## src/rtl/ctm_pkg.sv

```systemverilog
// Shared types and helpers for the ciphertext tensor MAC.
// Reduction helper is used only when CTM_MOD_REDUCE_EN is defined.
package ctm_pkg;

  typedef enum logic [1:0] {
    LOAD_A = 2'd0,
    MAC    = 2'd1,
    DRAIN  = 2'd2
  } ctm_state_e;

  function automatic logic [63:0] ctm_mod(input logic [63:0] x, input logic [63:0] q);
    return x % q;
  endfunction

endpackage

```

## src/rtl/ctm_modmul.sv

```systemverilog
// One coefficient lane: acc_out = acc_in + coef*scale, reduced mod MODULUS when
// CTM_MOD_REDUCE_EN is defined, otherwise a plain wide accumulate.
module ctm_modmul
  import ctm_pkg::*;
#(
  parameter int MODULUS = 1024,
  parameter int W       = 10,
  parameter int ACC_W   = 2*W + 1
) (
  input  logic [ACC_W-1:0] acc_in,
  input  logic [W-1:0]     coef,
  input  logic [W-1:0]     scale,
  output logic [ACC_W-1:0] acc_out
);

  logic [2*W-1:0] prod;

  // Full 2W-bit product so nothing overflows before the add/reduce.
  assign prod = (2*W)'(coef) * (2*W)'(scale);

`ifdef CTM_MOD_REDUCE_EN
  assign acc_out = ACC_W'(ctm_mod(64'(acc_in) + 64'(prod), 64'(MODULUS)));
`else
  assign acc_out = acc_in + ACC_W'(prod);
`endif

endmodule

```

## src/rtl/ciphertext_tensor_mac.sv

```systemverilog
// Ciphertext tensor MAC: loads operand A, streams operand B rows into a
// polynomial-product accumulator, then drains 2D+1 results. Macro: CTM_MOD_REDUCE_EN.
module ciphertext_tensor_mac
  import ctm_pkg::*;
#(
  parameter int CIPHERTEXT_MODULUS = 1024,
  parameter int CIPHERTEXT_WIDTH   = 10,
  parameter int DIMENSION          = 1,
  localparam int IDX_WIDTH = ($clog2(2*DIMENSION+1) < 1) ? 1 : $clog2(2*DIMENSION+1)
) (
  input  logic                        clk,
  input  logic                        rst,
  input  logic                        one_valid,
  output logic                        one_ready,
  input  logic [IDX_WIDTH-1:0]        one_row,
  input  logic [CIPHERTEXT_WIDTH-1:0] one_entry,
  input  logic                        two_valid,
  output logic                        two_ready,
  input  logic [IDX_WIDTH-1:0]        two_row,
  input  logic [CIPHERTEXT_WIDTH-1:0] two_entry,
  output logic                        res_valid,
  input  logic                        res_ready,
  output logic [CIPHERTEXT_WIDTH-1:0] res_entry,
  output logic [IDX_WIDTH-1:0]        res_idx,
  output logic                        res_last,
  output logic                        busy,
  output logic                        err
);

  localparam int W     = CIPHERTEXT_WIDTH;
  localparam int NA    = DIMENSION + 1;
  localparam int NR    = 2*DIMENSION + 1;
  localparam int CNT_W = $clog2(NA + 1);
`ifdef CTM_MOD_REDUCE_EN
  localparam int ACC_W = W;
`else
  localparam int ACC_W = 2*W + $clog2(NA);
`endif
  localparam logic [IDX_WIDTH-1:0] MAX_ROW  = IDX_WIDTH'(DIMENSION);
  localparam logic [IDX_WIDTH-1:0] LAST_IDX = IDX_WIDTH'(2*DIMENSION);

  ctm_state_e           state, state_nxt;
  logic [W-1:0]         a      [NA];
  logic [ACC_W-1:0]     acc    [NR];
  logic [ACC_W-1:0]     mm_in  [NA];
  logic [ACC_W-1:0]     mm_out [NA];
  logic [IDX_WIDTH-1:0] tgt    [NA];
  logic [NA-1:0]        a_mask, a_mask_nxt, b_mask, a_oh, b_oh;
  logic [CNT_W-1:0]     b_cnt;
  logic [ACC_W-1:0]     res_sel;
  logic [W-1:0]         a_store;
  logic                 a_ok, b_ok, b_dup, a_fire, b_fire, drain_fire, bad;

`ifdef CTM_MOD_REDUCE_EN
  assign a_store = W'(ctm_mod(64'(one_entry), 64'(CIPHERTEXT_MODULUS)));
`else
  assign a_store = one_entry;
`endif

  always_comb begin
    one_ready = (state == LOAD_A);
    two_ready = (state == MAC);
    res_valid = (state == DRAIN);
    res_last  = res_valid && (res_idx == LAST_IDX);
    busy      = (state != LOAD_A) || (|a_mask);

    a_ok       = (one_row <= MAX_ROW);
    b_ok       = (two_row <= MAX_ROW);
    a_oh       = NA'(1) << one_row;
    b_oh       = NA'(1) << two_row;
    b_dup      = |(b_mask & b_oh);
    a_fire     = one_valid && one_ready && a_ok;
    b_fire     = two_valid && two_ready && b_ok && !b_dup;
    drain_fire = res_valid && res_ready;
    bad        = (one_valid && one_ready && !a_ok) ||
                 (two_valid && two_ready && (!b_ok || b_dup));
    a_mask_nxt = a_fire ? (a_mask | a_oh) : a_mask;

    // Lane n of a B beat lands on acc[two_row+n]; fetch those operands.
    for (int n = 0; n < NA; n++) begin
      tgt[n]   = two_row + IDX_WIDTH'(n);
      mm_in[n] = '0;
      for (int k = 0; k < NR; k++)
        if (tgt[n] == IDX_WIDTH'(k)) mm_in[n] = acc[k];
    end

    res_sel = '0;
    for (int k = 0; k < NR; k++)
      if (res_idx == IDX_WIDTH'(k)) res_sel = acc[k];
    res_entry = res_valid ? W'(res_sel) : '0;

    state_nxt = state;
    case (state)
      LOAD_A:  if (&a_mask_nxt) state_nxt = MAC;
      MAC:     if (b_fire && (b_cnt == CNT_W'(DIMENSION))) state_nxt = DRAIN;
      DRAIN:   if (drain_fire && res_last) state_nxt = LOAD_A;
      default: state_nxt = LOAD_A;
    endcase
  end

  for (genvar n = 0; n < NA; n++) begin : g_lane
    ctm_modmul #(
      .MODULUS (CIPHERTEXT_MODULUS),
      .W       (W),
      .ACC_W   (ACC_W)
    ) u_modmul (
      .acc_in  (mm_in[n]),
      .coef    (a[n]),
      .scale   (two_entry),
      .acc_out (mm_out[n])
    );
  end

  always_ff @(posedge clk or posedge rst) begin
    if (rst) begin
      state   <= LOAD_A;
      a_mask  <= '0;
      b_mask  <= '0;
      b_cnt   <= '0;
      res_idx <= '0;
      err     <= 1'b0;
      for (int n = 0; n < NA; n++) a[n] <= '0;
      for (int k = 0; k < NR; k++) acc[k] <= '0;
    end else begin
      state <= state_nxt;
      err   <= err | bad;
      if (a_fire) begin
        a_mask <= a_mask_nxt;
        for (int n = 0; n < NA; n++)
          if (a_oh[n]) a[n] <= a_store;
      end
      if (b_fire) begin
        b_mask <= b_mask | b_oh;
        b_cnt  <= b_cnt + CNT_W'(1);
        for (int k = 0; k < NR; k++)
          for (int n = 0; n < NA; n++)
            if (tgt[n] == IDX_WIDTH'(k)) acc[k] <= mm_out[n];
      end
      // Closing beat starts a fresh operation; a[] is kept but must be reloaded.
      if (drain_fire) begin
        if (res_last) begin
          res_idx <= '0;
          a_mask  <= '0;
          b_mask  <= '0;
          b_cnt   <= '0;
          for (int k = 0; k < NR; k++) acc[k] <= '0;
        end else begin
          res_idx <= res_idx + IDX_WIDTH'(1);
        end
      end
    end
  end

endmodule
```

## config.mk

```make
export PLATFORM = asap7
export DESIGN_NAME = ciphertext_tensor_mac
export DESIGN_NICKNAME = d
export VERILOG_FILES = /design/src/rtl/ctm_pkg.sv /design/src/rtl/ctm_modmul.sv /design/src/rtl/ciphertext_tensor_mac.sv
export SDC_FILE = /design/constraint.sdc
export NUM_CORES = 1
export LEC_CHECK = 0
export ABC_AREA = 1
export ABC_CLOCK_PERIOD_IN_PS = 718
export BUFFER_PORTS_ARGS = -buffer_cell BUFx2_ASAP7_75t_R
export CORE_ASPECT_RATIO = 0.5
export CORE_MARGIN = 0.75
export CORE_UTILIZATION = 65
export CORNER = BC
export CTS_BUF_LIST = BUFx4_ASAP7_75t_R
export CTS_CLUSTER_SIZE = 30
export DETAILED_ROUTE_END_ITERATION = 10
export PLACE_DENSITY = 0.85
export SLEW_MARGIN = 20
export SYNTH_ARGS = -nofsm -noshare
export SYNTH_HDL_FRONTEND = slang
export SYNTH_HIERARCHICAL = 1
export SYNTH_MINIMUM_KEEP_SIZE = 0
export SYNTH_SLANG_ARGS = --single-unit
```

## constraint.sdc

```tcl
# times in ps, capacitances in fF
create_clock -name clk -period 718 [get_ports clk]
set_input_delay 35.9 -clock clk [delete_from_list [all_inputs] [get_ports clk]]
set_output_delay 35.9 -clock clk [all_outputs]
set_load 0.5 [all_outputs]
```

## asap7_excerpts/config.mk

```make
# Excerpt of asap7/config.mk
# The design's config.mk overrides what is set with ?=.
export DONT_USE_CELLS          = *x1p*_ASAP7* *xp*_ASAP7*
export DONT_USE_CELLS          += SDF* ICG*
export MIN_ROUTING_LAYER       ?= M2
export MIN_CLK_ROUTING_LAYER   ?= M4
export MAX_ROUTING_LAYER       ?= M7
```

## asap7_excerpts/tech.lef

```lef
# Excerpt of asap7/lef/asap7_tech_1x_201209.lef
LAYER M1
  TYPE ROUTING ;
  DIRECTION VERTICAL ;
  PITCH 0.036 ;
  WIDTH 0.018 ;
END M1
LAYER M2
  TYPE ROUTING ;
  DIRECTION HORIZONTAL ;
  WIDTH 0.018 ;
  PITCH 0.045 0.036 ;
END M2
LAYER M3
  TYPE ROUTING ;
  DIRECTION VERTICAL ;
  PITCH 0.036 ;
  WIDTH 0.018 ;
END M3
LAYER M4
  TYPE ROUTING ;
  DIRECTION HORIZONTAL ;
  PITCH 0.048 ;
  WIDTH 0.024 ;
END M4
LAYER M5
  TYPE ROUTING ;
  DIRECTION VERTICAL ;
  PITCH 0.048 ;
  WIDTH 0.024 ;
END M5
LAYER M6
  TYPE ROUTING ;
  DIRECTION HORIZONTAL ;
  PITCH 0.064 ;
  WIDTH 0.032 ;
END M6
LAYER M7
  TYPE ROUTING ;
  DIRECTION VERTICAL ;
  PITCH 0.064 ;
  WIDTH 0.032 ;
  TYPE ROUTING ;
  DIRECTION VERTICAL ;
END M7
# Excerpt of asap7/lef/asap7sc7p5t_28_R_1x_220121a.lef
SITE asap7sc7p5t
  CLASS CORE ;
  SIZE 0.054 BY 0.270 ;
END asap7sc7p5t
```

## asap7_excerpts/setRC.tcl

```tcl
# Excerpt of asap7/setRC.tcl
# kohm/um and fF/um, for estimates until the routed wires are extracted.
set_layer_rc -layer M2 -resistance 4.62311E-02 -capacitance 1.84542E-01
set_layer_rc -layer M3 -resistance 3.63251E-02 -capacitance 1.53955E-01
set_layer_rc -layer M4 -resistance 2.03083E-02 -capacitance 1.89434E-01
set_layer_rc -layer M5 -resistance 1.93005E-02 -capacitance 1.71593E-01
set_layer_rc -layer M6 -resistance 1.18619E-02 -capacitance 1.76146E-01
set_layer_rc -layer M7 -resistance 1.25311E-02 -capacitance 1.47030E-01
set_wire_rc -signal -resistance 3.23151E-02 -capacitance 1.73323E-01
set_wire_rc -clock -resistance 5.13971E-02 -capacitance 1.44549E-01
```

## asap7_excerpts/cells.lib

```liberty
/* Excerpt of the cell library that the flow read, with its values unchanged. It holds, for a
   selection of cell families, the type with the most instances after synthesis. It also covers part
   of the worst setup path after synthesis. Delay tables are given for some arcs of that path.
   Further tables are examples, with their first few index points only. Units and nominal
   conditions, the same in each file, are given once. Everything else is left out. */
/* asap7/lib/NLDM/asap7sc7p5t_INVBUF_RVT_FF_nldm_220122.lib.gz */
library (asap7sc7p5t_INVBUF_RVT_FF_nldm_211120) {
  delay_model : table_lookup;
  capacitive_load_unit (1,ff);
  leakage_power_unit : "1pW";
  time_unit : "1ps";
  voltage_unit : "1V";
  input_threshold_pct_fall : 50;
  input_threshold_pct_rise : 50;
  nom_temperature : 0;
  nom_voltage : 0.77;
  output_threshold_pct_fall : 50;
  output_threshold_pct_rise : 50;
  slew_lower_threshold_pct_fall : 10;
  slew_lower_threshold_pct_rise : 10;
  slew_upper_threshold_pct_fall : 90;
  slew_upper_threshold_pct_rise : 90;
  operating_conditions (PVT_0P77V_0C) {
    process : 1;
    temperature : 0;
    voltage : 0.77;
  }
  lu_table_template (delay_template_7x7_x1) {
    variable_1 : input_net_transition;
    variable_2 : total_output_net_capacitance;
  }
  cell (INVx1_ASAP7_75t_R) {
    area : 0.04374;
    leakage_power () {
      value : 32.6162;
    }
    pin (Y) {
      direction : output;
      function : "!A";
      timing () {
        related_pin : "A";
        timing_sense : negative_unate;
        timing_type : combinational;
        cell_rise (delay_template_7x7_x1) {
          index_1 ("5, 10, 20, 40, 80, 160, 320");
          index_2 ("0.72, 1.44, 2.88, 5.76, 11.52, 23.04, 46.08");
          values ( \
            "5.14806, 7.10554, 10.9386, 18.4988, 33.611, 63.8098, 124.057", \
            "6.61307, 8.77241, 12.5882, 20.1878, 35.2695, 65.3812, 125.717", \
            "8.68634, 11.5546, 16.0743, 23.6779, 38.7117, 68.7532, 129.057", \
            "11.5826, 15.3862, 21.4407, 30.6086, 45.8807, 76.0423, 136.01", \
            "15.5679, 20.7902, 28.861, 41.2033, 59.6935, 89.9615, 149.886", \
            "21.3729, 28.3053, 39.0587, 55.8996, 80.5968, 117.616, 178.899", \
            "30.1036, 39.2435, 53.6985, 75.924, 109.691, 159.007, 233.942" \
          );
        }
      }
    }
    pin (A) {
      direction : input;
      capacitance : 0.683716;
    }
  }
}
/* asap7/lib/NLDM/asap7sc7p5t_SIMPLE_RVT_FF_nldm_211120.lib.gz */
library (asap7sc7p5t_SIMPLE_RVT_FF_nldm_250407) {
  lu_table_template (delay_template_7x7) {
    variable_1 : input_net_transition;
    variable_2 : total_output_net_capacitance;
  }
  power_lut_template (power_template_7x7) {
    variable_1 : input_transition_time;
    variable_2 : total_output_net_capacitance;
  }
  cell (AND2x2_ASAP7_75t_R) {
    area : 0.08748;
    cell_leakage_power : 91.3895;
    leakage_power () {
      value : 91.3895;
    }
    pin (Y) {
      direction : output;
      function : "(A * B)";
      timing () {
        related_pin : "B";
        timing_sense : positive_unate;
        timing_type : combinational;
        cell_rise (delay_template_7x7) {
          index_1 ("5, 10, 20, 40, 80, 160, 320");
          index_2 ("1.44, 2.88, 5.76, 11.52, 23.04, 46.08, 92.16");
          values ( \
            "14.5526, 17.064, 21.3821, 29.3052, 44.6323, 75.0805, 135.871", \
            "16.0074, 18.5079, 22.8394, 30.7643, 46.0984, 76.553, 137.348", \
            "18.674, 21.1732, 25.5252, 33.439, 48.7714, 79.2408, 140.036", \
            "22.2, 24.7497, 29.1523, 37.1895, 52.5519, 83.0027, 143.811", \
            "26.787, 29.3834, 33.8191, 41.8233, 57.2419, 87.7866, 148.593", \
            "32.2677, 35.0826, 39.6322, 47.6557, 62.9111, 93.4601, 154.605", \
            "38.3376, 41.5458, 46.4652, 54.6509, 69.957, 100.328, 161.188" \
          );
        }
      }
    }
    pin (A) {
      direction : input;
      capacitance : 0.565527;
    }
    pin (B) {
      direction : input;
      capacitance : 0.577011;
    }
  }
  cell (NAND2x1_ASAP7_75t_R) {
    area : 0.08748;
    cell_leakage_power : 73.0228;
    leakage_power () {
      value : 73.0228;
    }
    pin (Y) {
      direction : output;
      function : "(!A) + (!B)";
      timing () {
        related_pin : "B";
        timing_sense : negative_unate;
        timing_type : combinational;
        cell_fall (delay_template_7x7) {
          index_1 ("5, 10, 20, 40, 80, 160, 320");
          index_2 ("0.72, 1.44, 2.88, 5.76, 11.52, 23.04, 46.08");
          values ( \
            "5.07962, 6.60964, 9.56679, 15.401, 26.994, 50.1675, 96.4414", \
            "6.2146, 8.04685, 11.0664, 16.9149, 28.5445, 51.6913, 98.0291", \
            "7.52647, 9.95867, 13.8238, 19.9753, 31.6101, 54.7895, 101.113", \
            "9.01385, 12.2779, 17.3905, 25.3686, 37.7962, 60.9974, 107.375", \
            "10.4924, 14.7092, 21.5665, 32.2384, 48.427, 73.4517, 119.847", \
            "11.2839, 16.9624, 26.0131, 40.2937, 61.8858, 94.5008, 144.766", \
            "10.0819, 17.6799, 29.8127, 48.5209, 77.6413, 121.129, 186.739" \
          );
        }
      }
      internal_power () {
        related_pin : "B";
        rise_power (power_template_7x7) {
          index_1 ("5, 10");
          index_2 ("0.72, 1.44, 2.88");
          values ( \
            "0.258992, 0.283162, 0.305277", \
            "0.236216, 0.257186, 0.281577" \
          );
        }
      }
    }
    pin (A) {
      direction : input;
      capacitance : 1.07898;
    }
    pin (B) {
      direction : input;
      capacitance : 1.08055;
    }
  }
}
```

; ---- Word level (Yosys, flattened, before mapping)
; Cells that the tools add are included.
[classes]
addsub = 5
n_mul = 2
div_mod_pow = 0
magnitude_cmp = 2
n_eq_ne = 12
shift = 2
mux = 34
bitwise = 4
n_reduce_logical = 28
[op_table]
columns = cell, count
row1 = $mux W21, 12
row2 = $mux W63, 3
row3 = $add A21 B20 Y21, 2
row4 = $mul A10 B10 Y20, 2
row5 = $mux W10, 4
row6 = $mux W2, 14
row7 = $logic_and A1 B1 Y1, 11
row8 = $eq A2 B1 Y1 const B, 5
row9 = $eq A2 B2 Y1 const B, 4
row10 = $logic_not A2 Y1, 4
row11 = $add A2 B1 Y2 const B, 3
row12 = $ne A2 B1 Y1 const B, 3
row13 = $pmux W2 S3, 1
row14 = $reduce_and A2 Y1, 3
row15 = $le A2 B1 Y1 const B, 2
row16 = $or A2 B2 Y2, 2
row17 = $reduce_or A2 Y1, 2
row18 = $shl A1 B2 Y2 const A, 2
row19 = $logic_not A1 Y1, 3
row20 = $logic_or A1 B1 Y1, 3
row21 = $reduce_and A3 Y1, 1
row22 = $and A2 B2 Y2, 1
row23 = $reduce_bool A2 Y1, 1
row24 = $or A1 B1 Y1, 1
[word_totals]
register_bits = 94
latchBits = 0
mem_bits_rw = 0
romBits = 0
inputBits = 29
out_inout_bits = 18
elab_cells = 100
n_memories = 0

; ---- Depth between registers and ports, before layout
[logic_depth]
word_depth = 10
mapped_depth = 25
ltp_nobuf = 23

; ---- Cells and area by module
; The synthesis kept the hierarchy.
[modules_own_cells]
columns = mod, n_inst, cells_each, area_per_inst_um2, seq_area_each_um2
row1 = ciphertext_tensor_mac, 1, 830, 105.778, 35.634
row2 = ctm_modmul at g_lane[1].u_modmul, 1, 539, 57.766, 0.000
row3 = ctm_modmul at g_lane[0].u_modmul, 1, 532, 57.212, 0.000

; ---- Worst setup path before layout
; No wires, ideal clock.
[synth_timing]
path_type = flip-flop to flip-flop
start = register a[17] (netlist bit)
end = register acc[62] (netlist bit)
setup_time_ps = 15.0
arrival_time_ps = 527.1
slack_ps = 175.8
path_stages_with_launch = 23
path_buffers = 1
path_cell_list = DFFASRHQNx1 > INVx1 > BUFx2 > AND2x2 > FAx1 > INVx1 > FAx1 > INVx1 > FAx1 > FAx1 > FAx1 > XOR2x2 > NAND2x1 > OAI21x1 > AO31x2 > AOI21x1 > OAI21x1 > XOR2x1 > INVx1 > AND2x2 > OAI21x1 > NAND2x1 > AOI21x1
[synth_rtl]
columns = element, line_no
row1 = start: declaration, ciphertext_tensor_mac.sv:43  ; logic [W-1:0] a [NA];
row2 = start signal: indexed assignment, ciphertext_tensor_mac.sv:130  ; if (a_oh[n]) a[n] <= a_store;
row3 = end signal: indexed assignment, ciphertext_tensor_mac.sv:137  ; if (tgt[n] == IDX_WIDTH'(k)) acc[k] <= mm_out[n];
row4 = end: declaration, ciphertext_tensor_mac.sv:44  ; logic [ACC_W-1:0] acc [NR];

; ---- Cells and area after synthesis, for the excerpt's cell types
[synth_cell_usage]
columns = cell_type, count, area_um2
row1 = INVx1, 349, 15.265
row2 = NAND2x1, 219, 19.158
row3 = AND2x2, 189, 16.534
row4 = other types (37), 1144, 169.799
row5 = all cells, 1901, 220.756

; ---- Slew, load and delay along the worst setup path after synthesis
; No wires, ideal clock.
[synth_launch]
path_type = flip-flop to flip-flop
launch_clk_at_ps = 0.0
[synth_path_arcs]
columns = cell_type, arc, edges, input_slew_ps, fanout, load_cap_fF, cell_delay_ps
row1 = DFFASRHQNx1, CLK->QN, rise->fall, 0.0, 2, 1.73, 40.2
row2 = INVx1, A->Y, fall->rise, 20.6, 1, 0.58, 8.2
row3 = BUFx2, A->Y, rise->rise, 9.6, 10, 6.74, 22.0
row4 = AND2x2, B->Y, rise->rise, 22.8, 2, 2.56, 21.1
row5 = FAx1, A->SN, rise->rise, 12.0, 1, 0.68, 26.6
row6 = INVx1, A->Y, rise->fall, 24.7, 1, 2.04, 12.7
row7 = FAx1, A->CON, fall->rise, 15.7, 2, 2.07, 23.9
row8 = FAx1, CON->SN, rise->fall, 39.3, 1, 0.68, 13.5
row9 = INVx1, A->Y, fall->rise, 20.3, 1, 2.04, 13.5
row10 = FAx1, A->SN, rise->fall, 17.1, 1, 2.24, 49.0
row11 = FAx1, B->CON, fall->rise, 39.1, 1, 2.24, 33.2
row12 = FAx1, CON->SN, rise->fall, 45.0, 1, 2.04, 21.2
row13 = FAx1, A->SN, fall->fall, 39.2, 3, 3.25, 66.8
row14 = XOR2x2, B->Y, fall->rise, 55.8, 3, 3.23, 38.5
row15 = NAND2x1, A->Y, rise->fall, 15.2, 1, 1.22, 8.4
row16 = OAI21x1, A1->Y, fall->rise, 9.8, 3, 2.76, 14.4
row17 = AO31x2, A1->Y, rise->rise, 22.7, 3, 2.63, 21.8
row18 = AOI21x1, A2->Y, rise->fall, 13.2, 2, 2.22, 10.7
row19 = OAI21x1, A1->Y, fall->rise, 15.2, 1, 1.70, 13.2
row20 = XOR2x1, A->Y, rise->rise, 17.4, 2, 1.15, 17.3
row21 = INVx1, A->Y, rise->fall, 14.3, 2, 1.83, 9.9
row22 = AND2x2, B->Y, fall->fall, 12.4, 1, 1.08, 15.8
row23 = OAI21x1, A2->Y, fall->rise, 6.5, 1, 1.08, 8.9
row24 = NAND2x1, B->Y, rise->fall, 13.8, 1, 1.09, 7.8
row25 = AOI21x1, A2->Y, fall->rise, 9.8, 1, 0.62, 8.5
[synth_capture]
arrival_time_ps = 527.1
required_time_ps = 703.0
slack_ps = 175.8

==> results summary <==
The flow ran to the end, and the final reports show no timing, DRC or antenna violations. The worst max-slew margin expressed relative to the limit is 0.256. Compared with the post-synthesis result, the final layout area differs by 1.66%. The post-route clock skew is 4.24 ps. For this block, the initial DRC count from the detailed router was 217.

Walking the worst path, the cells encountered are INVx1 > AND2x2 > XOR2x2 > AO32x1 > FAx1 > INVx1 > FAx1 > FAx1 > FAx1 > INVx1 > NAND2x1 > INVx1 > NOR2x1 > OA21x2 > AO21x1 > XNOR2x2 > NAND2x1 > AOI21x1 > OAI21x1 > AOI21x1. The class of the most critical hold timing path is primary input to flop. The routed wire length per instance came out at 2.11 µm.

The final-stage net count is 1164. The netlist area before placement came out at 121 µm². The TritonCTS clock tree is done. The region available for standard cell placement spans 182 µm². The number of endpoints with negative hold slack in the final report came out at 0.

The DRC violations left is 0. The number of I/O pins is 47. For this run, global-route usage on M3 was measured as 0.262. The total via count after detailed routing is 8372.

The residual overflow from global routing is 0. The post-detailed-routing wire length came out at 2.39 mm. The slowest stage of the critical path is the FAx1_ASAP7_75t_R cell. The area of combinational cells with multiple inputs came out at 80.2 µm². The filler cells instantiated in the layout total 904. The critical path class is flop to flop. The final count of negative-setup-slack endpoints came out at 0.

In this run the remaining antenna-violating nets after routing total 0. The first global-routing pass estimated 3.87 mm of wire. For the pin with the worst max-slew slack, the measured transition is 238 ps. The number of slew-limit violations in the final report is 0. The number of clock sinks came out at 61. At the end of routability-driven placement, the weighted congestion stood at 0.602. The global routing M4 resource utilization came out at 0.0340. In this run the horizontal extent of the chip is 20.8 µm.

The HPWL after detailed placement is 1.84 mm. The standard-cell row count came out at 35. The share of final-layout standard cells stronger than drive strength 1 is 0.248.

The die outline area came out at 231 µm². The total negative slack for setup checks is 0 ps. The final period demand of the worst path came out at 549 ps.

The initial core utilization is 0.663. The H-tree was split into 3 levels. The mean area per synthesized cell is 0.118 µm². The total clock buffers created by CTS came out at 9.

The data arrival time of the critical path is 583 ps. The post-route clock period utilization came out at 0.765. M2 is the most crowded layer. Setup repair after global routing left no endpoint under its margin. The nature of the critical path startpoint is a flop. The most frequent standard cell in the layout excluding fill and tap cells is INVx1_ASAP7_75t_R.

The antenna diode instance count came out at 0. For this run, the number of Yosys warnings is 34. The global routing usage summed across all routing layers is 0.130.

The upper clock frequency limit came out at 1.82 GHz. The height of the die came out at 11.1 µm. The number of max-cap violations came out at 0. The via count of the first global-routing pass came out at 7663. The largest stage delay on the critical path is 63 ps. The maximum number of buffers from clock root to sink came out at 2. The number of cells produced by synthesis came out at 1020.

The largest fanout on the critical path is 10. The first detailed-routing pass took 4 iterations. The quantity of I/O buffers inserted on ports came out at 46. Leaving out fill and tap cells, the most frequent cells in the layout are 171 x INVx1_ASAP7_75t_R, 118 x NAND2x1_ASAP7_75t_R, 92 x AND2x2_ASAP7_75t_R. STA classifies the critical path endpoint as a flop. STA puts the critical path data required time at 752 ps.

The clock latency reported for the late side of the worst-skew pair is 50 ps. The root cell of the clock tree is BUFx4_ASAP7_75t_R. The area used by sequential logic in the layout came out at 23.1 µm². The number of setup buffers added after CTS is 0.

The maximum number of pins on one net before global-route repair is 62. The clock-pin slew of the registers on the worst-case setup and hold paths is 20 ps. In the global route stage, M2 resource usage came out at 0.321.

The post-detailed-route via-to-cell ratio is 7.38.
flip-flops by register name, indices dropped and copies added, names as in the netlist:
signal   flops
acc         30
a           20
a_mask       2
b_cnt        2
b_mask       2
res_idx      2
state        2
err          1
final timing paths:
check / start / to / slack [ps] / cells past startpoint
setup / recovery: a[11]$_DFFE_PP0P_ / acc[9]$_DFF_PP0_ / 169 / 20
hold / removal: one_entry[9] / a[9]$_DFFE_PP0P_ / 10 / 3
setup reg to reg: a[11]$_DFFE_PP0P_ / acc[9]$_DFF_PP0_ / 169 / 20
hold reg to reg: b_cnt[1]$_DFF_PP0_ / b_cnt[1]$_DFF_PP0_ / 48 / 3
max in group asynchronous: rst / acc[26]$_DFF_PP0_ / 632 / 2
min in group asynchronous: rst / a[11]$_DFFE_PP0P_ / 26 / 2
metal layers:
layer | vias to the layer above | routed length, µm
M1 | 2973 | -
M5 | 2 | 35
M2 | 4675 | 813
M3 | 666 | 1190
M7 | - | 0
M4 | 56 | 353
M6 | 0 | 1
final cells by class:
| cell class | count | area share |
|---|---|---|
| multi-input combinational | 688 | 0.654 |
| clock buffer | 9 | 0.00750 |
| tap | 70 | 0.0167 |
| inverter | 178 | 0.0653 |
| clock inverter | 7 | 0.00893 |
| timing repair buffer | 60 | 0.0367 |
| sequential | 61 | 0.189 |
| tie | 61 | 0.0218 |
stage by stage:
step	cell area, µm²	utilization	worst slack (ps)	hold slack (ps)	instances
finish	123	0.674	169	10.3	1134
global placement	120	0.659	169	46.5	1108
CTS	122	0.672	177	0.0409	1128
detailed placement	120	0.659	153	47.4	1108
global route	123	0.674	150	9.39	1134
floorplan	123	-	238	38.8	1080
critical path, delay by kind of cell (launching register included):
family	cells	cell delay (ps)
AO/OA/AOI/OAI	6	91
XOR/XNOR	2	45
adder cells (fa/ha/maj)	4	217
buffers and inverters	4	72
flip-flops	1	49
AND/OR/NAND/NOR	4	52
timing repair:
| action | in CTS | in global routing |
|---|---|---|
| hold endpoints to repair | 4 | 12 |
| resized for setup | 0 | 0 |
| hold buffers | 4 | 6 |
| endpoints found under the setup margin | 0 | 0 |
Power is not shown: default switching activity piles up to over one toggle a cycle in this logic, so the estimate is an artifact.
